===== config.mk =====
export PLATFORM = asap7
export DESIGN_NAME = jzjpcc_writeback_unit
export DESIGN_NICKNAME = d
export VERILOG_FILES = /design/src/rtl/jzjpcc_writeback_unit.sv
export SDC_FILE = /design/constraint.sdc
export NUM_CORES = 1
export LEC_CHECK = 0
export BUFFER_PORTS_ARGS = -buffer_cell BUFx2_ASAP7_75t_R
export CAP_MARGIN = 20
export CORE_MARGIN = 2.5
export CORE_UTILIZATION = 40
export CORNER = WC
export CTS_BUF_LIST = BUFx4_ASAP7_75t_R BUFx8_ASAP7_75t_R
export DETAILED_ROUTE_END_ITERATION = 10
export PLACE_DENSITY = 0.63
export SETUP_SLACK_MARGIN = 30.0
export SLEW_MARGIN = 30
export SYNTH_ARGS = -nofsm -noshare
export SYNTH_HDL_FRONTEND = slang
export SYNTH_SLANG_ARGS = --single-unit

===== constraint.sdc =====
# times in ps, capacitances in fF
create_clock -name clock -period 1640 [get_ports clock]
set_input_delay 0 -clock clock [delete_from_list [all_inputs] [get_ports clock]]
set_output_delay 0 -clock clock [all_outputs]
set_load 0.5 [all_outputs]

===== src/rtl/jzjpcc_writeback_unit.sv =====
// Writeback stage: selects ALU result or extracted load data, waits for late
// memory data when needed, and drives the register-file write port.
module jzjpcc_writeback_unit #(
  parameter int XLEN     = 32,
  parameter int RETIRE_W = 32
) (
  input  logic                        clock,
  input  logic                        reset_n,
  input  logic                        in_valid,
  output logic                        in_ready,
  input  logic [4:0]                  rdAddr_in,
  input  logic                        rdWriteEnable_in,
  input  logic                        rdSource_in,
  input  logic [2:0]                  funct3_in,
  input  logic [$clog2(XLEN/8)-1:0]   byteOffset_in,
  input  logic [XLEN-1:0]             aluResult_in,
  input  logic                        memData_valid,
  input  logic [XLEN-1:0]             memData,
  output logic [4:0]                  rdAddr_out,
  output logic [XLEN-1:0]             rd_out,
  output logic                        rdWriteEnable_out,
  output logic                        illegalLoad_out,
  output logic [RETIRE_W-1:0]         retired_out
);

  localparam int OFF_W = $clog2(XLEN/8);

  typedef enum logic {IDLE, WAIT_MEM} state_t;

  state_t            state_q, state_d;
  logic [4:0]        pend_addr;
  logic              pend_we;
  logic [2:0]        pend_f3;
  logic [OFF_W-1:0]  pend_off;

  logic              complete, latch_pend, sel_load, sel_we;
  logic [4:0]        sel_addr;
  logic [2:0]        sel_f3;
  logic [OFF_W-1:0]  sel_off;
  logic [XLEN:0]     load_ext;  // {legal, data}

  // Align the offset to the access size, shift the lane down, then extend.
  function automatic logic [XLEN:0] extract_load(input logic [2:0]       f3,
                                                 input logic [OFF_W-1:0] off,
                                                 input logic [XLEN-1:0]  word);
    logic [OFF_W-1:0] aligned;
    logic [XLEN-1:0]  shifted;
    logic [XLEN-1:0]  value;
    logic             legal;
    legal   = 1'b1;
    value   = '0;
    aligned = off;
    case (f3)
      3'b001, 3'b101: aligned[0]   = 1'b0;
      3'b010, 3'b110: aligned[1:0] = 2'b00;
      3'b011:         aligned      = '0;
      default:        ;
    endcase
    shifted = word >> {aligned, 3'b000};
    case (f3)
      3'b000: value = XLEN'($signed(shifted[7:0]));
      3'b100: value = XLEN'(shifted[7:0]);
      3'b001: value = XLEN'($signed(shifted[15:0]));
      3'b101: value = XLEN'(shifted[15:0]);
      3'b010: value = XLEN'($signed(shifted[31:0]));
      3'b110: if (XLEN == 64) value = XLEN'(shifted[31:0]); else legal = 1'b0;
      3'b011: if (XLEN == 64) value = shifted;              else legal = 1'b0;
      default: legal = 1'b0;
    endcase
    if (!legal) value = '0;
    return {legal, value};
  endfunction

  always_comb begin
    // NOTE: every variable gets a default first so no path leaves it unassigned (no latch).
    state_d    = state_q;
    complete   = 1'b0;
    latch_pend = 1'b0;
    sel_load   = rdSource_in;
    sel_addr   = rdAddr_in;
    sel_we     = rdWriteEnable_in;
    sel_f3     = funct3_in;
    sel_off    = byteOffset_in;
    case (state_q)
      IDLE: begin
        if (in_valid) begin
          if (!rdSource_in || memData_valid) begin
            complete = 1'b1;
          end else begin
            latch_pend = 1'b1;
            state_d    = WAIT_MEM;
          end
        end
      end
      WAIT_MEM: begin
        sel_load = 1'b1;
        sel_addr = pend_addr;
        sel_we   = pend_we;
        sel_f3   = pend_f3;
        sel_off  = pend_off;
        if (memData_valid) begin
          complete = 1'b1;
          state_d  = IDLE;
        end
      end
      default: state_d = IDLE;
    endcase
    load_ext = extract_load(sel_f3, sel_off, memData);
  end

  assign in_ready = (state_q == IDLE);

  // NOTE: sequential state uses non-blocking assignments so all registers update together.
  always_ff @(posedge clock or negedge reset_n) begin
    if (!reset_n) begin
      state_q   <= IDLE;
      pend_addr <= '0;
      pend_we   <= 1'b0;
      pend_f3   <= '0;
      pend_off  <= '0;
    end else begin
      state_q <= state_d;
      if (latch_pend) begin
        pend_addr <= rdAddr_in;
        pend_we   <= rdWriteEnable_in;
        pend_f3   <= funct3_in;
        pend_off  <= byteOffset_in;
      end
    end
  end

  // Strobes drop every cycle; address and data only move on a completion.
  always_ff @(posedge clock or negedge reset_n) begin
    if (!reset_n) begin
      rdAddr_out        <= '0;
      rd_out            <= '0;
      rdWriteEnable_out <= 1'b0;
      illegalLoad_out   <= 1'b0;
      retired_out       <= '0;
    end else begin
      rdWriteEnable_out <= 1'b0;
      illegalLoad_out   <= 1'b0;
      if (complete) begin
        rdAddr_out  <= sel_addr;
        retired_out <= retired_out + RETIRE_W'(1);
        if (!sel_load) begin
          rd_out            <= aluResult_in;
          rdWriteEnable_out <= sel_we && (sel_addr != 5'd0);
        end else begin
          rd_out            <= load_ext[XLEN-1:0];
          rdWriteEnable_out <= sel_we && (sel_addr != 5'd0) && load_ext[XLEN];
          illegalLoad_out   <= !load_ext[XLEN];
        end
      end
    end
  end

endmodule

* Yosys cells after proc, flatten, opt, wreduce, memory -nomap -nowiden *
Cells that the tools add are included.

operators by class
  add/sub/neg operators = 1
  equal/unequal tests = 6
  shift-type cells = 1
  muxes and demuxes = 24
  bitwise logic cells = 1
  reduce and logical (&&, ||, !) cells = 10

operator list
  operator                 number
  $pmux W32 S5             1
  $mux W32                 2
  $add A32 B1 Y32 const B  1
  $shr A32 B5 Y32          1
  $mux W1                  16
  $reduce_or A5 Y1         2
  $eq A3 B3 Y1 const B     3
  $eq A3 B2 Y1 const B     2
  $mux W5                  1
  $reduce_bool A5 Y1       1
  $pmux W1 S2              2
  $eq A3 B1 Y1 const B     1
  $logic_not A3 Y1         1
  $mux W3                  1
  $reduce_or A3 Y1         1
  $logic_and A1 B1 Y1      2
  $logic_not A1 Y1         2
  $mux W2                  1
  $logic_or A1 B1 Y1       1
  $not A1 Y1               1

storage, ports and cells
  register bits = 83
  input port bits = 80
  output and inout bits = 72

* Logic depth before layout (Yosys ltp) *
Gate-level depths: netlist of the first run.

  depth after elaboration = 8
  gate-level depth with buffers = 10

* Least setup slack after synthesis of the first run *
Ideal clock, no wire load.

  path kind = reg-to-reg
  from = register retired_out[4]
  to = register retired_out[22]
  setup time = 34.2 ps
  data arrival time = 521.3 ps
  required time = 1605.8 ps
  setup slack = 1084.6 ps
  stages on the path, launching flop included = 7
  clock period less this slack = 555.4 ps
  path through = DFFASRHQNx1 > OR3x1 > OR4x1 > OR5x1 > OR4x1 > OR4x1 > XNOR2x2

between the ends
  longest elaborated chain between the ends = 1

ends and longest elaborated chain
  item                      RTL line  text
  start: declaration        23        output logic [RETIRE_W-1:0] retired_out
  start signal: assignment  145       retired_out <= retired_out + RETIRE_W'(1);
  $add A32 B1 Y32           145

Every way passes these cells.
A chain may end at the register's enable or synchronous reset.

* Worst setup path in the final report of the first run *
  from = register state_q
  to = register rd_out[6]

between the ends
  longest elaborated chain between the ends = 8
  elaborated cells on any way between the ends = 22

ends and longest elaborated chain
  item                                                                   RTL line  text
  start: declaration                                                     30        state_t state_q, state_d;
  start signal: assignment                                               122       state_q <= state_d;
  $mux W3                                                                84        case (state_q)
  $eq A3 B2 Y1, or another cell as far along                             53, 60
  $reduce_or A5 Y1 (no source line) or $reduce_or A3 Y1 (tied branches)  n/a
  $mux W1                                                                53        case (f3)
  $shr A32 B5 Y32                                                        59        shifted = word >> {aligned, 3'b000};
  $pmux W32 S5                                                           60        case (f3)
  $mux W32                                                               70        if (!legal) value = '0;
  $mux W32                                                               146       if (!sel_load) begin
  end signal: assignment                                                 147       rd_out <= aluResult_in;
  end signal: assignment                                                 150       rd_out <= load_ext[XLEN-1:0];
  end: declaration                                                       20        output logic [XLEN-1:0] rd_out,

Several ways; a longest one is shown, not always the timed one.

==> results by stage, run 1 <==
Status:
- The run finished with clean final reports.

Route:
- The M3 routed wirelength is approximately 1000 µm.
- After detailed routing, the average wire length per cell comes to between 2 and 2.5 µm.
- Using the TritonRoute via totals, the vias-per-cell ratio works out to about 6.4.
- The pre-antenna-repair detailed-routing pass consisted of 4 iterations.
- After detailed routing, the wire length on M2 is approximately 760 µm.
- In the routed design, unresolved DRC markers number 0.
- The final route contains 6752 vias.
- The total length of routed wires is ~2200 µm.
- The detailed router's first-iteration violation count is 211.
- The count of nets left with antenna violations after detail routing is 0.
- Detailed routing placed a total of roughly 260 µm of wire on M4.

GRT:
- The global-route usage over all layers is 0.07213.
- The total overflow left after global routing is 0.
- The maximum number of pins on one net before global-route repair is 53.
- The wire length of the first global-routing pass is ~3300 µm.
- The number of global-route vias before repair is 6368.

Cells and area:
- The net count of the finished layout is between 1000 and 1500.
- The sequential cell area is roughly 31 µm².
- The number of antenna repair diodes is 0.
- The area growth from synthesis to final layout is 37.42%.
- The final cell utilization of the core is 0.5684.
- Of the cells placed in the final design, the portion with a size suffix greater than 1 is 0.4621.
- The count of filler cells inserted in the layout is 973.
- The multi-input combinational cells in the finished layout cover a total of just under 40 µm².

Timing:
- The fmax is 1.334 GHz.
- The worst relative slew slack is 0.3552.
- The transition time at the pin with the least slew margin is ~210 ps.
- For the final database, setup skew stands at approximately 7.9 ps.
- The portion of the clock cycle consumed by the worst path in the final layout is 0.4572.
- The total count of max-transition violations in the final report was 0.
- The minimum clock period after layout is ~750 ps.
- Setup repair after global routing left no endpoint under its margin.
- The setup TNS is 0 ps.
- The final hold violation count came to 0.
- Setup violations remaining at the end of the flow were counted as 0.

Clock tree:
- After clock tree synthesis, the clock-pin slew on the worst setup and hold paths is about 42 ps.
- The clock tree from TritonCTS is built.
- Clock tree synthesis found a total of between 80 and 90 sinks.
- For this design, the CTS-stage hold fixing added between 100 and 150 buffers.
- The clock root buffer master is BUFx4_ASAP7_75t_R.
- The insertion delay to the later sink of the worst-skew pair is 97 ps.
- No sink is reached through more buffers than the 2 on the longest clock path.
- The number of buffers added for setup after CTS is 0.
- The H-tree generated during clock tree synthesis spans 3 levels.
- The total clock buffers created by CTS is 9.

Job:
- Max-cap violations in this run came to 0.

Min path:
- The number of cells on the worst hold path is 5.
- The class of the tightest hold or removal check is in -> reg.

Yosys:
- The synthesized cell area is around 77 µm².
- The average size of a mapped cell is between 0.1 and 0.15 µm².
- The gate count after technology mapping is around 570.
- The register bit total from synthesis is 83.
- The share of the Yosys chip area taken by registers is 0.4060.
- For this run, the number of Yosys warnings is 1.
- Among all flip-flop cells after synthesis, the most frequent one is DFFASRHQNx1_ASAP7_75t_R.
- Synthesis instantiated 32 different standard cells from the library.
- After synthesis, the share of flip-flops with an asynchronous set or reset is 1.000.

Die:
- The die covers between 300 and 400 µm².
- The starting utilization of the core area is 0.4136.
- The number of top-level pins is 152.
- The horizontal die dimension is 18.92 µm.
- Row generation in the floorplan step produced 50 rows.
- In this run the vertical extent of the chip is 18.92 µm.
- The total area inside the core boundary comes to 187.4 µm².

Place:
- The detailed placement HPWL is 1672 µm.
- The congestion estimate from routability-driven global placement came to between 0.5 and 0.6.
- The count of input and output buffers is around 150.

Critical path:
- STA classifies the critical path endpoint as a flip-flop.
- The worst setup path is of the reg -> reg kind.
- Of all nets on the critical path, the largest fanout is 27.
- The required arrival time at the worst endpoint is 1710 ps.
- The type of element launching the critical path is a flip-flop.
- Data on the critical path arrives at its endpoint at ~820 ps.
- The worst register-to-register path has a depth of 11.

Power and ir drop:
- Summed over all cells, the static leakage comes to slightly below 1000 nW.
- Power spread over the standard cell area amounts to around 1400 mW/mm².
- IR analysis of the VDD net gives a maximum drop of approximately 0.00044 V.
sequential cells by signal, summed over array words and instances, names as in the netlist:
signal             cells
illegalLoad_out        1
pend_addr              5
pend_f3                3
pend_off               2
pend_we                1
rdAddr_out             5
rdWriteEnable_out      1
rd_out                32
retired_out           32
state_q                1
placed cells by master, fill, tap and decap left out:
| cell | instances |
|---|---|
| OA21x2_ASAP7_75t_R | 15 |
| NOR3x1_ASAP7_75t_R | 2 |
| AOI22x1_ASAP7_75t_R | 8 |
| DFFASRHQNx1_ASAP7_75t_R | 83 |
| OR4x1_ASAP7_75t_R | 14 |
| INVx1_ASAP7_75t_R | 110 |
| INVx4_ASAP7_75t_R | 1 |
| OAI21x1_ASAP7_75t_R | 12 |
| INVx5_ASAP7_75t_R | 2 |
| AND4x1_ASAP7_75t_R | 3 |
| AND5x1_ASAP7_75t_R | 2 |
| OR3x1_ASAP7_75t_R | 33 |
| BUFx10_ASAP7_75t_R | 3 |
| BUFx2_ASAP7_75t_R | 304 |
| BUFx4_ASAP7_75t_R | 11 |
| AND2x2_ASAP7_75t_R | 25 |
| NAND3x1_ASAP7_75t_R | 1 |
| AO21x1_ASAP7_75t_R | 28 |
| AO222x2_ASAP7_75t_R | 1 |
| AOI21x1_ASAP7_75t_R | 17 |
| INVx6_ASAP7_75t_R | 1 |
| OR5x1_ASAP7_75t_R | 6 |
| CKINVDCx5p33_ASAP7_75t_R | 1 |
| AND3x1_ASAP7_75t_R | 23 |
| BUFx8_ASAP7_75t_R | 1 |
| INVx3_ASAP7_75t_R | 2 |
| BUFx6f_ASAP7_75t_R | 1 |
| XNOR2x1_ASAP7_75t_R | 1 |
| XNOR2x2_ASAP7_75t_R | 25 |
| TIEHIx1_ASAP7_75t_R | 83 |
| NOR2x1_ASAP7_75t_R | 25 |
| NAND2x1_ASAP7_75t_R | 34 |
| AO32x1_ASAP7_75t_R | 10 |
| AOI221x1_ASAP7_75t_R | 16 |
| AO21x2_ASAP7_75t_R | 1 |
| OA211x2_ASAP7_75t_R | 31 |
| OA31x2_ASAP7_75t_R | 7 |
| OR2x2_ASAP7_75t_R | 7 |
path summary, 6_finish.rpt:
kind	startpoint	to	slack (ps)
max	state_q$_DFF_PN0_	rd_out[6]$_DFFE_PN0P_	890
min	memData[23]	rd_out[23]$_DFFE_PN0P_	3
max reg2reg	state_q$_DFF_PN0_	rd_out[6]$_DFFE_PN0P_	890
min reg2reg	rdAddr_out[1]$_DFFE_PN0P_	rdAddr_out[1]$_DFFE_PN0P_	85
max in group asynchronous	reset_n	rd_out[23]$_DFFE_PN0P_	1507
min in group asynchronous	reset_n	rdAddr_out[2]$_DFFE_PN0P_	16
final cells by class:
cell class                 instances  share of cell area
inverter                         111             0.04587
multi-input combinational        347              0.3623
tap                              100             0.02738
tie                               83             0.03409
sequential                        83              0.2955
clock buffer                      10            0.009584
timing repair buffer             310              0.2178
clock inverter                     6            0.007530
cells in the mapped netlist (2+ instances only):
master | number | area [µm²]
XNOR2x2_ASAP7_75t_R | 25 | 4.010
OR2x2_ASAP7_75t_R | 7 | 0.6124
BUFx4f_ASAP7_75t_R | 4 | 0.4666
BUFx2_ASAP7_75t_R | 24 | 1.750
OA211x2_ASAP7_75t_R | 31 | 3.616
OR4x1_ASAP7_75t_R | 14 | 1.429
NOR3x1_ASAP7_75t_R | 2 | 0.3208
AOI22x1_ASAP7_75t_R | 8 | 1.166
OR3x1_ASAP7_75t_R | 33 | 2.887
AND3x1_ASAP7_75t_R | 23 | 2.012
OR5x1_ASAP7_75t_R | 6 | 0.6998
OAI21x1_ASAP7_75t_R | 12 | 1.400
BUFx3_ASAP7_75t_R | 2 | 0.1750
AO32x1_ASAP7_75t_R | 10 | 1.166
AND2x2_ASAP7_75t_R | 25 | 2.187
OA31x2_ASAP7_75t_R | 7 | 1.531
NAND2x1_ASAP7_75t_R | 34 | 2.974
DFFASRHQNx1_ASAP7_75t_R | 83 | 31.46
OA21x2_ASAP7_75t_R | 15 | 1.531
NOR2x1_ASAP7_75t_R | 25 | 2.187
AO21x1_ASAP7_75t_R | 29 | 2.537
AND4x1_ASAP7_75t_R | 3 | 0.3062
AOI221x1_ASAP7_75t_R | 16 | 3.266
AOI21x1_ASAP7_75t_R | 17 | 1.983
AND5x1_ASAP7_75t_R | 2 | 0.2333
INVx1_ASAP7_75t_R | 110 | 4.811
critical path, cell delays in order, from the launching register on:
cell	delay [ps]
DFFASRHQNx1_ASAP7_75t_R	87
BUFx2_ASAP7_75t_R	96
INVx3_ASAP7_75t_R	52
NOR2x1_ASAP7_75t_R	83
AO21x2_ASAP7_75t_R	112
BUFx2_ASAP7_75t_R	81
BUFx10_ASAP7_75t_R	53
BUFx6f_ASAP7_75t_R	38
AOI21x1_ASAP7_75t_R	18
BUFx2_ASAP7_75t_R	40
AOI22x1_ASAP7_75t_R	20
BUFx2_ASAP7_75t_R	32
per-layer routing:
layer	track usage	share of wire
M7	0	0
M6	0	0
M5	0.03760	0.072
M4	0.03200	0.12
M3	0.1378	0.46
M2	0.1474	0.35
report_power, final:
part           switching, mW  internal (mW)
sequential           0.00806         0.0531
combinational         0.0276         0.0345
clock                 0.0182         0.0104
total                 0.0539         0.0981
through the flow:
stage / cells / hold WS, ps / instance area [µm²] / setup WS [ps] / power [mW]
2_1_floorplan: 655 / -28.25 / 81.08 / 1085 / 0.09815
3_3_place_gp: 881 / 39.38 / 92.95 / 967.1 / 0.1159
3_5_place_dp: 881 / 39.73 / 92.95 / 952.0 / 0.1164
4_1_cts: 1044 / 0.08775 / 105.6 / 896.1 / 0.1528
5_1_grt: 1050 / 0.5427 / 106.5 / 856.5 / 0.1595
6_report: 1050 / 2.831 / 106.5 / 890.2 / 0.1529
cell families after synthesis:
logic type | synth area share
AOI/OAI and AO/OA | 0.2371
xor gates and xnor gates | 0.05400
buffers and inverters | 0.09577
DFF | 0.4060
other | 0.0005644
and+or+nand+nor | 0.2066
No activity file was read; power rests on OpenSTA's default activity.
==> run 2, diff against run 1 <==
Settings changed: ABC_AREA set to 1, PLACE_DENSITY 0.63 to 0.62.
Clock period 1640 ps to 760 ps, I/O delays scaled along.
==> run 2 against run 1 <==
Effect of this change:
- die area rose by 8.6%
- via count rose by 5.6%
- clock skew rose by 0.83 ps
- non-clock buffer count rose by 23
- register-to-register slack got worse by 820 ps
- area after synthesis rose by 12%
- cell count rose by 11%
- wire length rose by 4.5%
- sequential share of layout area fell by 2.7 points
- sequential power rose by 87%
- worst setup slack got worse by 820 ps
- critical path depth did not move
- critical endpoint is now rd_out[18]$_DFFE_PN0P_
==> results by stage, run 2 <==
Clock tree:
- The buffer depth of the longest clock path is 2 (unchanged).
- The clock net sink count is 83 (unchanged).
- The insertion delay to the later sink of the worst-skew pair is 98 ps (about the same).
- The count of instances resized after the clock tree is built is 0.
- The count of H-tree levels built during CTS is 3 (unchanged).
- The root buffer cell chosen for the clock tree is BUFx4_ASAP7_75t_R.
- The total clock buffers created by CTS is 9 (unchanged).
- The clock tree from TritonCTS is built.
- The CTS clock-pin slew for the worst setup and hold paths is 41 ps (about the same).

Power and ir drop:
- The combinational share of power came to 0.446 (+0.035).
- The cell-internal power is 0.1982 mW (+100%).
- The share of total power consumed by net switching was 0.3851 (+0.03279).
- The switching power total is 0.1249 mW (+130%).
- The leakage power total is 1160 nW (+19%).
- The overall power after layout was 0.3243 mW (+110%).
- The relative contribution of the clock network to total power came to 0.198 (+0.011).
- The power density relative to cell area is 2766 mW/mm² (+93%).
- The maximum vdd drop was 0.0009906 V (+120%).
- The sequential fraction of design power came to 0.356 (-0.045).

Route:
- The count of TritonRoute iterations in the first routing pass is 4 (unchanged).
- The count of nets left with antenna violations after detail routing is 0 (unchanged).
- The detailed router's first-iteration violation count is 105 (-50%).
- The detailed-route DRC error count is 0 (unchanged).
- The total length of routed wires is 2285 µm (+4.5%).
- The routed length per placed instance is 1.961 µm (-5.8%).
- The overall via count from detail_route is 7130 (+5.6%).
- The routed via count divided by cell count was 6.120 (-4.8%).

GRT:
- After global routing, the most crowded layer is M2.
- The wire length of the first global-routing pass is 3552 µm (+6.8%).
- The total congestion overflow after global routing is 0 (unchanged).
- The maximum number of pins on one net before global-route repair was 32 (-40%).
- The global-route usage over all layers came to 0.07131 (-0.0008195).
- The M3 track demand over resource in global routing is 0.1351 (-0.002683).
- The global routing M2 resource utilization came to 0.1571 (+0.009735).
- The M4 track demand over resource is 0.03061 (-0.001392).
- The number of global-route vias before repair is 6678 (+4.9%).

Place:
- The placer's final routability congestion estimate was 0.5504 (-3.5%).
- The count of input and output buffers came to 151 (unchanged).
- The detailed placement HPWL is 1803 µm (+7.8%).
- The number of cells in the design after placement is 990 (+12%).

Min path:
- The worst hold path belongs to the class in -> reg.
- The number of cells on the worst hold path is 6 (+1).
- The launch instance of the worst min-delay path is memData[31].
- The path with the worst hold slack has its endpoint at rd_out[31]$_DFFE_PN0P_.

Critical path:
- The kind of end point of the critical path is a flip-flop.
- The data arrival time of the worst path was 752 ps (-68 ps).
- The required arrival time at the worst endpoint is 825 ps (-885 ps).
- The maximum fanout encountered on the critical timing path was 31 (+15%).
- The slack of the worst reg-to-reg path is 73 ps (-817 ps).
- The type of element launching the critical path is a flip-flop.
- The number of cells traversed by the worst register-to-register path came to 11 (unchanged).
- In this run the critical register-to-register path is launched from state_q$_DFF_PN0_.
- The worst register-to-register path ends at rd_out[18]$_DFFE_PN0P_.
- The worst setup path category is reg -> reg.

Cells and area:
- Leaving out fill and tap cells, the most frequent cell in the layout is BUFx2_ASAP7_75t_R.
- The multi-input combinational cell area is 47.71 µm² (+24%).
- The number of standard cells in the final layout excluding fillers is 1165 (+11%).
- The largest registers in the layout are rd_out (32), retired_out (32).
- The number of antenna repair diodes was 0 (unchanged).
- The sequential cell area is 31.46 µm² (unchanged).
- The net count of the finished layout is 1134 (+11%).
- The count of filler cells inserted in the layout is 1191 (+22%).
- The library cells used most frequently in the layout, excluding fill and tap cells, are BUFx2_ASAP7_75t_R (323), INVx1_ASAP7_75t_R (97), NAND2x1_ASAP7_75t_R (92), DFFASRHQNx1_ASAP7_75t_R (83), TIEHIx1_ASAP7_75t_R (83).
- The fraction of layout cells with a size suffix above 1 is 0.3938 (-0.06834).
- The area growth from synthesis to layout is 35.29%.

Yosys:
- In the post-synthesis netlist, the biggest area contributors are DFFASRHQNx1_ASAP7_75t_R (36%), OAI21x1_ASAP7_75t_R (10%), NAND2x1_ASAP7_75t_R (9.3%), AOI21x1_ASAP7_75t_R (5.7%), NOR2x1_ASAP7_75t_R (5.3%).
- The share of the synthesized area in the top cell type is 0.3631 (-0.04297).
- The register bit total from synthesis is 83 (unchanged).
- The synthesized cell area is 86.66 µm² (+12%).
- The post-synthesis cell type count is 27 (-16%).
- DFFASRHQNx1_ASAP7_75t_R takes more of the synthesized area than any other cell.
- The async set-reset flop share out of synthesis is 1.000 (unchanged).
- Sorting the synthesized cells by how often they occur yields INVx1_ASAP7_75t_R (99), NAND2x1_ASAP7_75t_R (92), DFFASRHQNx1_ASAP7_75t_R (83), OAI21x1_ASAP7_75t_R (78), NOR2x1_ASAP7_75t_R (53).
- The average size of a mapped cell is 0.1309 µm² (-3.2%).
- The commonest register cell after synthesis is DFFASRHQNx1_ASAP7_75t_R.
- The most used standard cell by instance count after synthesis is INVx1_ASAP7_75t_R.
- The gate count after technology mapping is 662 (+16%).
- The sequential fraction of the synthesis area is 0.3631 (-0.04297).
- The warning count from the yosys run is 1 (unchanged).

Die:
- The number of standard-cell rows in the floorplan came to 53 (+6.0%).
- The number of top-level pins came to 152 (unchanged).
- The starting utilization of the core area is 0.4138 (about the same).
- The height of the die is 19.72 µm (+4.2%).
- The horizontal die dimension is 19.72 µm (+4.2%).
- The area enclosed by the die boundary came to 388.8 µm² (+8.6%).
- The area inside the core boundary is 209.4 µm² (+12%).

Timing:
- Setup repair after global routing left no endpoint under its margin.
- The worst setup skew after layout came to 8.734 ps (+0.8337 ps).
- The number of setup violations in the final report is 0 (unchanged).
- The worst relative slew slack is 0.3373 (-0.01790).
- The final hold violation count came to 0 (unchanged).
- The fmax is 1.456 GHz (+9.2%).
- The setup TNS came to 0 ps (unchanged).
- The transition time at the pin with the least slew margin is 212.0 ps (+5.727 ps).
- The portion of the clock cycle consumed by the worst path in the final layout came to 0.9038 (+0.4466).
- The minimum clock period after layout was 686.9 ps (-62.97 ps).
- The total count of max-transition violations in the final report came to 0 (unchanged).

Job:
- The reported max-cap violation count is 0 (unchanged).

Status:
- The flow ran to the end, and the final reports show no timing, DRC or antenna violations.
==> run 2: timing repair <==
action / 4_1_cts / 5_1_grt
hold buffers: 157 / 0
setup buffers: 0 / 2
setup endpoints to repair: 0 / 22
endpoints found under the hold margin: 133 / 0
==> run 2: layout make-up <==
type,instances,area share
multi-input cells,444,0.4069
flip-flops and latches,83,0.2683
repair buffers,333,0.2136
inverters,100,0.03768
tie cells,83,0.03096
well taps,106,0.02636
clock buffers,11,0.01082
clock inverters,5,0.005347
==> run 2: worst max-delay path: stages, from the launching register on <==
cell                     delay, ps
DFFASRHQNx1_ASAP7_75t_R        120
BUFx2_ASAP7_75t_R               60
BUFx3_ASAP7_75t_R               56
INVx1_ASAP7_75t_R               30
NOR2x1_ASAP7_75t_R              19
AO21x2_ASAP7_75t_R              78
INVx2_ASAP7_75t_R               55
BUFx3_ASAP7_75t_R               94
OA21x2_ASAP7_75t_R              60
OAI21x1_ASAP7_75t_R             17
BUFx2_ASAP7_75t_R               36
NAND2x1_ASAP7_75t_R             15
==> run 2: worst max path at each step <==
stage,startpoint,endpoint,cells past startpoint
2_1_floorplan,state_q$_DFF_PN0_,rd_out[30]$_DFFE_PN0P_,12
3_3_place_gp,state_q$_DFF_PN0_,rd_out[31]$_DFFE_PN0P_,10
3_5_place_dp,state_q$_DFF_PN0_,rd_out[27]$_DFFE_PN0P_,11
4_1_cts,state_q$_DFF_PN0_,rd_out[27]$_DFFE_PN0P_,12
5_1_grt,state_q$_DFF_PN0_,rd_out[18]$_DFFE_PN0P_,11
6_report,state_q$_DFF_PN0_,rd_out[18]$_DFFE_PN0P_,11
==> run 2: metrics by stage <==
step / setup slack, ps / hold WS (ps) / area, µm² / utilization
CTS: 51.95 / 1.337 / 117.0 / 0.5589
detailed placement: 84.67 / 11.80 / 103.7 / 0.4952
finish: 73.12 / 3.916 / 117.3 / 0.5599
floorplan: 177.8 / -28.25 / 90.25 / -
global placement: 70.86 / 38.64 / 102.8 / 0.4907
global route: 44.97 / 2.567 / 117.3 / 0.5599
==> run 2: routing by layer <==
| layer | wire length (µm) | vias up | part of all wire |
|---|---|---|---|
| M1 | - | 2833 | - |
| M4 | 230 | 110 | 0.10 |
| M2 | 879 | 3835 | 0.38 |
| M7 | 0 | - | 0 |
| M6 | 0 | 0 | 0 |
| M3 | 1031 | 350 | 0.45 |
| M5 | 143 | 2 | 0.063 |
==> run 2: cell families after synthesis <==
kind of cell,count (synthesis),synth area share
buf+inv,134,0.08614
compound gates,192,0.2443
other cells,1,0.0005047
simple gates,228,0.2616
xor+xnor,24,0.04441
flops,83,0.3631
==> run 2: power groups by stage <==
stage                     logic, mW  registers [mW]  clock network (mW)
final                         0.145           0.115              0.0641
after global routing          0.154           0.117              0.0682
after CTS                     0.145           0.116              0.0652
after detailed placement      0.128           0.118                   0
after global placement        0.126           0.118                   0
after floorplan              0.0923           0.117                   0
